## src/rtl/muldiv_sequencer.sv

```systemverilog
// muldiv_sequencer: iterative RV32M multiply/divide unit beside the EX-stage ALU.
// Shift-add multiply and restoring divide, one bit per cycle, on operand
// magnitudes; the sign is applied in a final fix-up cycle.
//
// Ports:
//   clk        system clock, rising edge
//   reset_n    asynchronous active-low reset
//   start      EX-stage instruction valid
//   aluop      control-unit op; M-group when aluop[4:3] == 2'b01
//   operand_a  rs1 (multiplicand / dividend)
//   operand_b  rs2 (multiplier / divisor)
//   flush      kills any operation in flight
//   stall      holds IF/ID/EX while the unit is busy (combinational)
//   done       one-cycle pulse, result valid
//   result     product half, quotient or remainder; held until next write
//
// Optional: define MULDIV_EARLY_OUT_EN to finish zero-operand cases in two cycles.
module muldiv_sequencer #(
  parameter int XLEN  = 32,
  parameter int CNT_W = $clog2(XLEN) + 1
) (
  input  logic            clk,
  input  logic            reset_n,
  input  logic            start,
  input  logic [4:0]      aluop,
  input  logic [XLEN-1:0] operand_a,
  input  logic [XLEN-1:0] operand_b,
  input  logic            flush,
  output logic            stall,
  output logic            done,
  output logic [XLEN-1:0] result
);

  typedef enum logic [2:0] {S_IDLE, S_CALC, S_FIX, S_FAST, S_DONE} state_t;

  localparam logic [XLEN-1:0] MIN_NEG = {1'b1, {(XLEN-1){1'b0}}};

  state_t           state;
  logic [2:0]       op;
  logic             neg_res;
  logic [XLEN-1:0]  mag_a, mag_b;
  logic [XLEN-1:0]  acc_hi, acc_lo;
  logic [CNT_W-1:0] cnt;

  function automatic logic [XLEN-1:0] abs_val(input logic signed [XLEN-1:0] v,
                                              input logic is_signed);
    // MIN_NEG maps onto itself, which is its correct unsigned magnitude.
    return (is_signed && v[XLEN-1]) ? (~v + XLEN'(1)) : v;
  endfunction

  function automatic logic [XLEN-1:0] neg_x(input logic [XLEN-1:0] v);
    return ~v + XLEN'(1);
  endfunction

  function automatic logic [2*XLEN-1:0] neg_2x(input logic [2*XLEN-1:0] v);
    return ~v + (2*XLEN)'(1);
  endfunction

  logic            is_m, accept, a_signed, b_signed, neg_in;
  logic            div_zero, div_ovf, early_zero, take_fast;
  logic [XLEN-1:0] a_mag_in, b_mag_in, fast_val;

  always_comb begin
    is_m     = (aluop[4:3] == 2'b01);
    accept   = start && is_m && !flush && (state == S_IDLE || state == S_DONE);
    stall    = accept || (!flush && (state == S_CALC || state == S_FIX || state == S_FAST));
    // MUL/MULH: both signed; MULHSU: a only; MULHU: none; DIV/REM: both; DIVU/REMU: none.
    a_signed = aluop[2] ? !aluop[0] : (aluop[1:0] != 2'b11);
    b_signed = aluop[2] ? !aluop[0] : !aluop[1];
    a_mag_in = abs_val(operand_a, a_signed);
    b_mag_in = abs_val(operand_b, b_signed);
    // Remainder takes the dividend's sign only; everything else XORs both signs.
    neg_in   = (a_signed && operand_a[XLEN-1]) ^
               (b_signed && operand_b[XLEN-1] && !(aluop[2] && aluop[1]));
    div_zero = aluop[2] && (operand_b == '0);
    div_ovf  = aluop[2] && !aluop[0] && (operand_a == MIN_NEG) && (operand_b == '1);
`ifdef MULDIV_EARLY_OUT_EN
    early_zero = aluop[2] ? (operand_a == '0) : (operand_a == '0 || operand_b == '0);
`else
    early_zero = 1'b0;
`endif
    take_fast = div_zero || div_ovf || early_zero;
    // Divide-by-zero outranks the early-out zero result.
    if (div_zero)     fast_val = aluop[1] ? operand_a : '1;
    else if (div_ovf) fast_val = aluop[1] ? '0 : MIN_NEG;
    else              fast_val = '0;
  end

  logic [XLEN:0]     mul_sum, rem_sh;
  logic [XLEN-1:0]   sub_val, div_res, fix_val;
  logic              sub_ok;
  logic [2*XLEN-1:0] prod_s;

  always_comb begin
    // Multiply: acc_hi accumulates, acc_lo holds the multiplier and collects product LSBs.
    mul_sum = {1'b0, acc_hi} + (acc_lo[0] ? {1'b0, mag_a} : '0);
    // Divide: acc_hi is the partial remainder, acc_lo shifts the dividend out and quotient in.
    rem_sh  = {acc_hi, acc_lo[XLEN-1]};
    sub_ok  = (rem_sh >= {1'b0, mag_b});
    // When sub_ok the difference is below the divisor, so the low XLEN bits are exact.
    sub_val = rem_sh[XLEN-1:0] - mag_b;
    prod_s  = neg_res ? neg_2x({acc_hi, acc_lo}) : {acc_hi, acc_lo};
    div_res = op[1] ? acc_hi : acc_lo;
    if (!op[2]) fix_val = (op[1:0] == 2'b00) ? prod_s[XLEN-1:0] : prod_s[2*XLEN-1:XLEN];
    else        fix_val = neg_res ? neg_x(div_res) : div_res;
  end

  always_ff @(posedge clk or negedge reset_n) begin
    if (!reset_n) begin
      state   <= S_IDLE;
      op      <= '0;
      neg_res <= 1'b0;
      mag_a   <= '0;
      mag_b   <= '0;
      acc_hi  <= '0;
      acc_lo  <= '0;
      cnt     <= '0;
      done    <= 1'b0;
      result  <= '0;
    end else begin
      done <= 1'b0;
      if (flush) begin
        state <= S_IDLE;
      end else begin
        case (state)
          S_IDLE, S_DONE: begin
            if (accept) begin
              op      <= aluop[2:0];
              mag_a   <= a_mag_in;
              mag_b   <= b_mag_in;
              neg_res <= neg_in;
              cnt     <= '0;
              acc_hi  <= '0;
              if (take_fast) begin
                acc_lo <= fast_val;
                state  <= S_FAST;
              end else begin
                acc_lo <= aluop[2] ? a_mag_in : b_mag_in;
                state  <= S_CALC;
              end
            end else begin
              state <= S_IDLE;
            end
          end
          S_CALC: begin
            if (!op[2]) begin
              acc_hi <= mul_sum[XLEN:1];
              acc_lo <= {mul_sum[0], acc_lo[XLEN-1:1]};
            end else if (sub_ok) begin
              acc_hi <= sub_val;
              acc_lo <= {acc_lo[XLEN-2:0], 1'b1};
            end else begin
              acc_hi <= rem_sh[XLEN-1:0];
              acc_lo <= {acc_lo[XLEN-2:0], 1'b0};
            end
            cnt <= cnt + CNT_W'(1);
            if (cnt == CNT_W'(XLEN - 1)) state <= S_FIX;
          end
          S_FIX: begin
            result <= fix_val;
            done   <= 1'b1;
            state  <= S_DONE;
          end
          S_FAST: begin
            result <= acc_lo;
            done   <= 1'b1;
            state  <= S_DONE;
          end
          default: state <= S_IDLE;
        endcase
      end
    end
  end

endmodule
```

## config.mk

```make
export PLATFORM = ihp-sg13g2
export DESIGN_NAME = muldiv_sequencer
export DESIGN_NICKNAME = d
export VERILOG_FILES = /design/src/rtl/muldiv_sequencer.sv
export SDC_FILE = /design/constraint.sdc
export NUM_CORES = 1
export LEC_CHECK = 0
export BUFFER_PORTS_ARGS = -buffer_cell sg13g2_buf_2
export CORE_MARGIN = 24
export CORE_UTILIZATION = 55
export CTS_CLUSTER_DIAMETER = 200
export CTS_CLUSTER_SIZE = 4
export DETAILED_ROUTE_END_ITERATION = 6
export PLACE_DENSITY = 0.7
export SYNTH_ARGS = -nofsm -noshare
export SYNTH_HDL_FRONTEND = slang
export SYNTH_SLANG_ARGS = --single-unit
```

## constraint.sdc

```tcl
create_clock -name clk -period 4.25 [get_ports clk]
set_input_delay 0.2125 -clock clk [delete_from_list [all_inputs] [get_ports clk]]
set_output_delay 0.2125 -clock clk [all_outputs]
set_load 0.01 [all_outputs]
```

==> impl_metrics.env, run 1 <==
export IMPL_finalPower_mw=7.905
export IMPL_cts_resized=0
export IMPL_ys_seq_area_share_pct=26.44
export IMPL_wl_metal4_um=6763
export IMPL_crit_type="register to register"
export IMPL_critPathLaunchType="register"
export IMPL_postCtsHoldBufs=0
export IMPL_detail_route_antenna_nets=0
export IMPL_holdWs_ns=0.08218
export IMPL_root_buffer="buf_8"
export IMPL_cts_setup_buffers=0
export IMPL_synth_most_common_cell="o21ai_1"
export IMPL_p_leak_nw=1626
export IMPL_report_final_slew_viol_count=0
export IMPL_pin_count=107
export IMPL_synth_cells=2701
export IMPL_outcome="finished, violations left"
export IMPL_synth_ff_type="dfrbpq_1"
export IMPL_die_w_um=290.1
export IMPL_track_usage_pct=13.36
export IMPL_n_antenna_cell=0
export IMPL_required_ns=4.50
export IMPL_drtIter0Drc=1604
export IMPL_grt_pass1_vias=18370
export IMPL_cp_arrival_ns=3.54
export IMPL_n_tap_cell=0
export IMPL_syn_area_per_cell_um2=11.94
export IMPL_slew_headroom_pct=72.63
export IMPL_vias=19620
export IMPL_cts_max_level=5
export IMPL_p_per_area_nw_per_um2=233.6
export IMPL_rsz0062_at_grt="false"
export IMPL_ir_drop_uv=6620
export IMPL_cts_tree="built"
export IMPL_fin_nets=2826
export IMPL_synth_top_cell_area_share_pct=26.44
export IMPL_finalHoldViolations=0
export IMPL_die_h_um=290.1
export IMPL_cp_max_fo=8
export IMPL_tightest_slew_ns=0.6862
export IMPL_synth_area_leaders="dfrbpq_1 (26%), o21ai_1 (11%), buf_1 (7.7%)"
export IMPL_drt_metal2_wl_um=39570
export IMPL_start_util_pct=55.96
export IMPL_fin_setup_tns_ns=0
export IMPL_yosys_register_bits=174
export IMPL_grt_overflow=0
export IMPL_gp_congestion=0.5634
export IMPL_syn_num_nets=2774
export IMPL_rows=63
export IMPL_nFillCells=3361
export IMPL_drive_gt1_share_pct=6.076
export IMPL_cts_buffers=49
export IMPL_cts_sinks=174
export IMPL_synthDistinctLibCells=34
export IMPL_grt_max_degree=17
export IMPL_antenna_found_initial=0
export IMPL_violations="max-fanout violations"
export IMPL_wl_per_cell_um=31.72
export IMPL_fin_crit_sh_pct=77.45
export IMPL_wl_metal3_um=41120
export IMPL_clock_latency_ns=0.39
export IMPL_dp_hpwl_um=71900
export IMPL_io_buffers=106
export IMPL_path_clk_slew_ns=0.03
export IMPL_finalSetupViolCount=0
export IMPL_postRouteWirelength_um=87720
export IMPL_cts_path_max_buffers=3
export IMPL_drt_drc_violations_left=0
export IMPL_post_route_min_period_ns=3.291
export IMPL_netlist_area_um2=32240
export IMPL_drt_vias_per_instance=7.095
export IMPL_endpoint_kind="register"
export IMPL_dieArea_um2=84160
export IMPL_finClkSkew_ns=0.009711
export IMPL_core_area_um2=57610
export IMPL_grt_pass1_wl_um=131400
export IMPL_hold_path_class="input pin to register"
export IMPL_max_freq_mhz=303.8
export IMPL_yosys_top_cells_count="o21ai_1 (381), buf_1 (344), nand2_1 (318)"
export IMPL_maxCapViolCount=0
export IMPL_synth_top_area_cell="dfrbpq_1"
export IMPL_fanout_violations=1
export IMPL_yosys_warnings=1
export IMPL_firstDrtPassIters=5
export IMPL_areaGrowthSynthToFinish_pct=4.947
==> layout make-up <==
cell class	count	area, um2	share of cell area (%)
clock buffer	49	1504	4.446
inverter	81	440.9	1.303
sequential	174	8524	25.19
multi-input combinational	2062	20300	59.99
timing repair buffer	385	2990	8.838
clock inverter	14	76.20	0.2252
==> report_power, final <==
| part | switching, mW | total [mW] | internal [mW] |
|---|---|---|---|
| registers | 0.361 | 3.01 | 2.65 |
| logic | 1.97 | 3.17 | 1.20 |
| clock network | 0.594 | 1.72 | 1.13 |
| total | 2.93 | 7.90 | 4.98 |
==> stage by stage <==
step	utilization, %	instances	setup slack [ns]	cell area [um2]
6_report	58.73	2765	0.9586	33830
5_1_grt	58.73	2765	0.7301	33830
4_1_cts	58.73	2765	1.019	33830
3_5_place_dp	55.98	2702	1.042	32250
3_3_place_gp	55.98	2702	1.084	32250
2_1_floorplan	-	2701	1.612	32240
==> path summary, 6_finish.rpt <==
path / start / end / slack [ns] / cells after the start
setup reg to reg: acc_lo[31] / acc_hi[30] / 0.96 / 16
hold reg to reg: result[29] / result[29] / 0.28 / 2
max in group asynchronous: reset_n / acc_hi[13] / 3.09 / 5
setup / recovery: acc_lo[31] / acc_hi[30] / 0.96 / 16
min in group asynchronous: reset_n / result[3] / 0.24 / 2
hold / removal: operand_a[0] / mag_a[0] / 0.08 / 2
==> cells in the final DEF (no fill, tap or decap), types with 16 or more instances in the layout <==
cell	netlist	routed
a21o_1	44	44
a21oi_1	192	192
a221oi_1	53	53
a22oi_1	67	67
and2_1	57	57
and3_1	18	18
buf_1	344	277
buf_16	0	16
buf_2	27	108
buf_8	5	33
dfrbpq_1	174	174
inv_1	81	95
mux2_1	45	45
nand2_1	318	318
nand2b_1	95	95
nand3_1	68	68
nand4_1	32	32
nor2_1	237	237
nor2b_1	43	43
nor3_1	93	93
nor4_1	27	27
o21ai_1	381	381
or2_1	35	35
xnor2_1	150	150
xor2_1	50	50
==> metal layers <==
| metal | vias up | GRT usage (%) | share of wire, % |
|---|---|---|---|
| Metal1 | 9348 | - | - |
| Metal2 | 9158 | 31.01 | 45 |
| Metal3 | 1084 | 22.47 | 47 |
| Metal4 | 28 | 0.7402 | 7.7 |
| Metal5 | - | 0.08945 | 0.30 |
==> state kept, by name, indices dropped and copies added (netlist names) <==
register / flops
done: 1
op: 3
cnt: 6
mag_b: 32
acc_hi: 32
neg_res: 1
result: 32
mag_a: 32
state: 3
acc_lo: 32
==> logic make-up after synthesis <==
kind of cell / count (synthesis) / share of synthesized area [%]
AND/OR/NAND/NOR: 1078 / 28.68
AO/OA/AOI/OAI: 737 / 22.50
buffers and inverters: 465 / 10.60
XOR/XNOR: 200 / 9.006
flip-flops: 174 / 26.44
multiplexers: 47 / 2.769
==> worst max-delay path: stages, from the launching register on <==
cell and delay (ns):
dfrbpq_1 0.28, nor2b_1 0.13, a21o_1 0.17, o21ai_1 0.16
nand4_1 0.14, and4_1 0.21, a221oi_1 0.54, a21oi_1 0.11
a221oi_1 0.23, and2_1 0.19, a221oi_1 0.11, or3_1 0.31
buf_2 0.21, buf_1 0.12, nor2_1 0.08, xnor2_1 0.08
o21ai_1 0.08
No activity file was read; power rests on OpenSTA's default activity.
==> inputs of run 2 (changes only) <==
==> constraint.sdc (replaced) <==
create_clock -name clk -period 3.14 [get_ports clk]
set_input_delay 0.157 -clock clk [delete_from_list [all_inputs] [get_ports clk]]
set_output_delay 0.157 -clock clk [all_outputs]
set_load 0.01 [all_outputs]
==> impl_metrics.env, run 2 (synthesized netlist as in run 1, its figures left out) <==
export IMPL_outcome="finished, violations left"
export IMPL_violations="max-fanout violations"
export IMPL_p_per_area_nw_per_um2=316.3
export IMPL_grt_pass1_wl_um=133000
export IMPL_finalPower_mw=10.82
export IMPL_gr_usage_metal2_pct=31.33
export IMPL_report_final_slew_viol_count=0
export IMPL_fanout_violations=1
export IMPL_cp_arrival_ns=3.26
export IMPL_finalSetupViolCount=0
export IMPL_reg2reg_from="acc_lo[31]"
export IMPL_die_h_um=290.1
export IMPL_cts_max_level=5
export IMPL_wl_per_cell_um=31.95
export IMPL_hold_path_class="input pin to register"
export IMPL_p_leak_nw=1617
export IMPL_required_ns=3.40
export IMPL_grt_busiest_layer="Metal2"
export IMPL_crit_type="input pin to register"
export IMPL_hold_path_startpoint="aluop[0]"
export IMPL_critPathLaunchType="input pin"
export IMPL_drive_gt1_share_pct=6.536
export IMPL_reg2reg_slack_ns=0.17
export IMPL_place_area_um2=32510
export IMPL_die_w_um=290.1
export IMPL_slew_headroom_pct=78.74
export IMPL_grt_pass1_vias=18590
export IMPL_hold_path_end="op[0]"
export IMPL_clkPwrFrac_pct=21.8
export IMPL_layout_common_cells="o21ai_1 (381), nand2_1 (318), buf_1 (296)"
export IMPL_tightest_slew_ns=0.5330
export IMPL_critPathBufInv=3
export IMPL_n_tap_cell=0
export IMPL_dieArea_um2=84160
export IMPL_rows=63
export IMPL_holdWs_ns=0.02953
export IMPL_cts_buffers=49
export IMPL_n_antenna_cell=0
export IMPL_drt_metal2_wl_um=40310
export IMPL_switchingPower_mw=4.020
export IMPL_fin_setup_tns_ns=0
export IMPL_ir_drop_uv=5065
export IMPL_fin_nets=2861
export IMPL_post_route_min_period_ns=3.001
export IMPL_rsz0062_at_grt="false"
export IMPL_layout_commonest_cell="o21ai_1"
export IMPL_root_buffer="buf_8"
export IMPL_maxCapViolCount=0
export IMPL_drt_drc_violations_left=0
export IMPL_firstDrtPassIters=6
export IMPL_postRouteWirelength_um=89470
export IMPL_cts_path_max_buffers=3
export IMPL_pwr_share_seq_pct=38.0
export IMPL_fin_crit_sh_pct=95.57
export IMPL_antenna_found_initial=0
export IMPL_cp_common_cell="nor4_2"
export IMPL_max_freq_mhz=333.2
export IMPL_pin_count=107
export IMPL_areaGrowthSynthToFinish_pct=6.157
export IMPL_dp_hpwl_um=73350
export IMPL_final_area_um2=34220
export IMPL_max_stage_delay_ns=0.36
export IMPL_grt_max_degree=17
export IMPL_cts_tree="built"
export IMPL_vias=19860
export IMPL_drt_vias_per_instance=7.093
export IMPL_start_util_pct=55.96
export IMPL_path_clk_slew_ns=0.03
export IMPL_cp_max_fo=7
export IMPL_detail_route_antenna_nets=0
export IMPL_cts_sinks=174
export IMPL_track_usage_pct=13.55
export IMPL_timing_rr_end="acc_hi[16]"
export IMPL_io_buffers=106
export IMPL_wl_metal3_um=41930
export IMPL_slowest_stage="dlygate4sd3_1"
export IMPL_clock_latency_ns=0.39
export IMPL_grt_use_metal4_pct=0.6692
export IMPL_switching_share_pct=37.14
export IMPL_drtIter0Drc=1637
export IMPL_gp_congestion=0.5604
export IMPL_core_area_um2=57610
export IMPL_endpoint_kind="register"
export IMPL_holdPathStages=3
export IMPL_p_int_mw=6.803
export IMPL_pwr_share_comb_pct=40.2
export IMPL_grtUsagemetal3_pct=22.95
export IMPL_grt_overflow=0
export IMPL_worstPathCellList="dlygate4sd3_1, buf_2, nor4_2, nand4_1, nor4_2, nand3b_1, nor4_2, nand4_1, nor3_2, nand2_2, or3_1, nor3_2, nor2_2, buf_1, a221oi_1, nor3_1"
export IMPL_finClkSkew_ns=0.01132
export IMPL_cp_top_family="simple AND/OR/NAND/NOR gates"
export IMPL_finalHoldViolations=0
export IMPL_r2r_cells=17
export IMPL_final_core_util_pct=59.40
export IMPL_wl_metal4_um=6602
==> run 2: cell types whose count changed in the layout (fill, tap and decap cells not counted) <==
cell | previous run | this run
dfrbpq_1 | 174 | 173
buf_8 | 33 | 36
buf_1 | 277 | 296
nor4_1 | 27 | 25
dlygate4sd3_1 | 0 | 4
nor4_2 | 6 | 8
dfrbpq_2 | 0 | 1
buf_2 | 108 | 115
buf_4 | 0 | 2
==> run 2: repair_timing <==
item                                   in CTS  in global routing
setup buffers                               0                  5
gates resized for setup                     0                  6
hold buffers                                4                  0
setup endpoints to repair                   0                 17
endpoints found under the hold margin       4                  0
==> run 2: power groups by stage <==
stage / Combinational (mW) / Clock, mW / Sequential, mW
CTS: 4.21 / 2.35 / 4.09
global route: 4.72 / 2.46 / 4.16
floorplan: 3.45 / 0 / 3.66
global placement: 4.09 / 0 / 4.10
finish: 4.36 / 2.36 / 4.11
detailed placement: 4.18 / 0 / 4.12
==> run 2: how the worst max path moves through the flow <==
| stage | start | to | slack (ns) | cells past startpoint |
|---|---|---|---|---|
| floorplan | acc_lo[1] | result[31] | 0.53 | 20 |
| global placement | mag_b[0] | acc_hi[16] | 0.29 | 17 |
| detailed placement | acc_hi[0] | acc_hi[16] | 0.16 | 17 |
| CTS | mag_b[13] | acc_hi[16] | 0.12 | 17 |
| global route | mag_b[0] | acc_hi[16] | 0.01 | 17 |
| finish | operand_a[0] | acc_lo[25] | 0.14 | 16 |
==> run 2: worst min-delay path, stage by stage <==
cell	delay, ns
buf_2	0.08
inv_1	0.07
o21ai_1	0.07
==> run 2: stage by stage <==
step	setup WS, ns	cells
after floorplan	0.5289	2701
after global placement	0.2910	2728
after detailed placement	0.1577	2728
after CTS	0.1190	2795
after global routing	0.01090	2800
final	0.1392	2800
==> run 2: cell type report <==
class / count / area [um2]
Fill cell: 3301 / 23390
Sequential cell: 174 / 8526
Inverter: 81 / 440.9
Clock inverter: 14 / 76.20
Clock buffer: 49 / 1504
Multi-Input combinational cell: 2062 / 20320
Timing Repair Buffer: 420 / 3357
==> run 2: metal layers <==
metal,vias up,share of wire (%)
Metal2,9326,45
Metal4,55,7.4
Metal5,-,0.70
Metal1,9399,-
Metal3,1079,47
==> inputs of run 3 (changes only) <==
--- a/config.mk
+++ b/config.mk
@@ -5,13 +5,14 @@
 export SDC_FILE = /design/constraint.sdc
 export NUM_CORES = 1
 export LEC_CHECK = 0
+export ABC_AREA = 1
 export BUFFER_PORTS_ARGS = -buffer_cell sg13g2_buf_2
 export CORE_MARGIN = 24
 export CORE_UTILIZATION = 55
 export CTS_CLUSTER_DIAMETER = 200
 export CTS_CLUSTER_SIZE = 4
 export DETAILED_ROUTE_END_ITERATION = 6
-export PLACE_DENSITY = 0.7
+export PLACE_DENSITY = 0.71
 export SYNTH_ARGS = -nofsm -noshare
 export SYNTH_HDL_FRONTEND = slang
 export SYNTH_SLANG_ARGS = --single-unit
==> impl_metrics.env, run 3 <==
export IMPL_rows=60
export IMPL_required_ns=3.39
export IMPL_outcome="finished, violations left"
export IMPL_io_buffers=106
export IMPL_cts_path_max_buffers=3
export IMPL_critPathLaunchType="register"
export IMPL_start_util_pct=56.41
export IMPL_ir_drop_uv=16720
export IMPL_finalSetupViolCount=62
export IMPL_yosys_warnings=1
export IMPL_cp_common_cell="buf_1"
export IMPL_die_h_um=280.2
export IMPL_r2r_cells=41
export IMPL_slew_headroom_pct=80.00
export IMPL_dp_hpwl_um=62220
export IMPL_grt_pass1_vias=19540
export IMPL_track_usage_pct=13.95
export IMPL_cts_max_level=5
export IMPL_synth_most_common_cell="nand2_1"
export IMPL_clock_latency_ns=0.38
export IMPL_netlist_area_um2=29660
export IMPL_layout_setup_ws_ns=-0.6680
export IMPL_grt_pass1_wl_um=129300
export IMPL_antenna_found_initial=0
export IMPL_gp_congestion=0.5662
export IMPL_finalPower_mw=11.73
export IMPL_synth_top_cell_area_share_pct=28.74
export IMPL_p_per_area_nw_per_um2=315.8
export IMPL_synthDistinctLibCells=34
export IMPL_drt_drc_violations_left=0
export IMPL_root_buffer="buf_8"
export IMPL_synth_area_leaders="dfrbpq_1 (29%), nand2_1 (12%), a21oi_1 (8.2%)"
export IMPL_n_tap_cell=0
export IMPL_dp_cells=2992
export IMPL_areaGrowthSynthToFinish_pct=25.23
export IMPL_reg2reg_from="acc_lo[0]"
export IMPL_finalHoldViolations=0
export IMPL_max_freq_mhz=262.6
export IMPL_wl_per_cell_um=26.13
export IMPL_postRouteWirelength_um=88250
export IMPL_report_final_slew_viol_count=0
export IMPL_cp_top_family="simple AND/OR/NAND/NOR gates"
export IMPL_core_area_um2=52580
export IMPL_p_leak_nw=1214
export IMPL_yosys_top_cells_count="nand2_1 (483), a21oi_1 (269), o21ai_1 (265)"
export IMPL_cp_arrival_ns=4.06
export IMPL_firstDrtPassIters=5
export IMPL_drt_vias_per_instance=6.380
export IMPL_timing_rr_end="acc_hi[19]"
export IMPL_nFillCells=2541
export IMPL_rsz0062_at_grt="true"
export IMPL_fin_setup_tns_ns=-21.86
export IMPL_cp_max_fo=4
export IMPL_final_core_util_pct=70.64
export IMPL_crit_type="register to register"
export IMPL_die_w_um=280.2
export IMPL_hold_path_class="input pin to async pin"
export IMPL_layout_common_cells="buf_1 (727), nand2_1 (427), o21ai_1 (265)"
export IMPL_syn_area_per_cell_um2=11.28
export IMPL_layout_commonest_cell="buf_1"
export IMPL_post_route_min_period_ns=3.808
export IMPL_vias=21550
export IMPL_clkPwrFrac_pct=19.8
export IMPL_cts_sinks=174
export IMPL_instances_no_fill=3378
export IMPL_drtIter0Drc=2189
export IMPL_grt_overflow=0
export IMPL_max_stage_delay_ns=0.20
export IMPL_fin_nets=3439
export IMPL_tightest_slew_ns=0.5016
export IMPL_ys_seq_area_share_pct=28.74
export IMPL_switching_share_pct=37.92
export IMPL_critPathBufInv=15
export IMPL_fin_crit_sh_pct=121.3
export IMPL_switchingPower_mw=4.448
export IMPL_cts_tree="built"
export IMPL_fanout_violations=1
export IMPL_path_clk_slew_ns=0.03
export IMPL_cts_buffers=49
export IMPL_syn_num_nets=2702
export IMPL_reg2reg_slack_ns=-0.67
export IMPL_n_antenna_cell=0
export IMPL_drive_gt1_share_pct=11.31
export IMPL_synth_ff_type="dfrbpq_1"
export IMPL_finClkSkew_ns=0.01150
export IMPL_synth_top_area_cell="dfrbpq_1"
export IMPL_synth_cells=2629
export IMPL_violations="max-fanout violations, negative setup slack"
export IMPL_p_int_mw=7.281
export IMPL_yosys_register_bits=174
export IMPL_maxCapViolCount=0
export IMPL_dieArea_um2=78520
export IMPL_endpoint_kind="register"
export IMPL_pin_count=107
export IMPL_slowest_stage="dfrbpq_2"
export IMPL_pwr_share_seq_pct=35.7
export IMPL_pwr_share_comb_pct=44.4
export IMPL_grt_max_degree=17
export IMPL_detail_route_antenna_nets=0
==> run 3: changes by cell type after synthesis, sizes merged, moves of 63 or more <==
cell	previous run	this run
a21oi	192	269
buf	384	222
inv	81	259
nand2	319	497
nand3	68	248
o21ai	381	265
xnor2	150	87
==> run 3: layout make-up <==
type | instances | area, um2 | share of cell area, %
clock buffer | 49 | 1504 | 4.050
clock inverter | 14 | 76.20 | 0.2052
inverter | 259 | 1428 | 3.844
multi-input combinational | 1974 | 18270 | 49.20
sequential | 174 | 8531 | 22.97
timing repair buffer | 908 | 7328 | 19.73
==> run 3: what timing repair did <==
item,CTS,global route
setup buffers,253,102
setup endpoints to repair,90,99
gates resized for setup,55,104
pin swaps,17,31
hold endpoints to repair,1,0
hold buffers,1,0
==> run 3: stage by stage <==
| step | area (um2) | hold slack (ns) | setup WS [ns] |
|---|---|---|---|
| 2_1_floorplan | 29670 | 0.2540 | -0.2056 |
| 3_3_place_gp | 32570 | 0.2726 | -0.5246 |
| 3_5_place_dp | 32570 | 0.2802 | -0.5695 |
| 4_1_cts | 36250 | 0.001798 | -0.2393 |
| 5_1_grt | 37140 | -0.01289 | -0.7628 |
| 6_report | 37140 | 0.02927 | -0.6680 |
==> run 3: power groups by stage <==
stage,clock network [mW],logic (mW),registers (mW)
after detailed placement,0,4.36,4.18
after global placement,0,4.24,4.17
after floorplan,0,3.27,3.90
final,2.33,5.21,4.19
after global routing,2.43,5.64,4.24
after CTS,2.32,4.67,4.16
==> run 3: cell families after synthesis <==
| kind of cell | after synthesis | synth area share (%) |
|---|---|---|
| AND/OR/NAND/NOR | 1263 | 35.33 |
| multiplexers | 25 | 1.529 |
| XOR/XNOR | 105 | 5.139 |
| AO/OA/AOI/OAI | 581 | 18.20 |
| flip-flops | 174 | 28.74 |
| buffers and inverters | 481 | 11.06 |
==> run 3: per-layer routing <==
metal / vias to the layer above / GRT usage [%] / routed length (um)
Metal5: - / 0.06626 / 827
Metal4: 116 / 1.882 / 10400
Metal3: 1639 / 23.49 / 40610
Metal2: 9595 / 31.28 / 36410
Metal1: 10200 / - / -
==> run 3: worst max-delay path by stage <==
stage                      start          to  slack [ns]  depth (start not counted)
floorplan              acc_lo[1]  result[30]       -0.21                         39
global placement    operand_a[2]   acc_lo[1]       -0.52                         31
detailed placement  operand_b[1]  acc_lo[25]       -0.57                         35
CTS                    acc_lo[0]  result[27]       -0.24                         37
global route           acc_lo[0]  acc_hi[19]       -0.76                         41
finish                 acc_lo[0]  acc_hi[19]       -0.67                         41
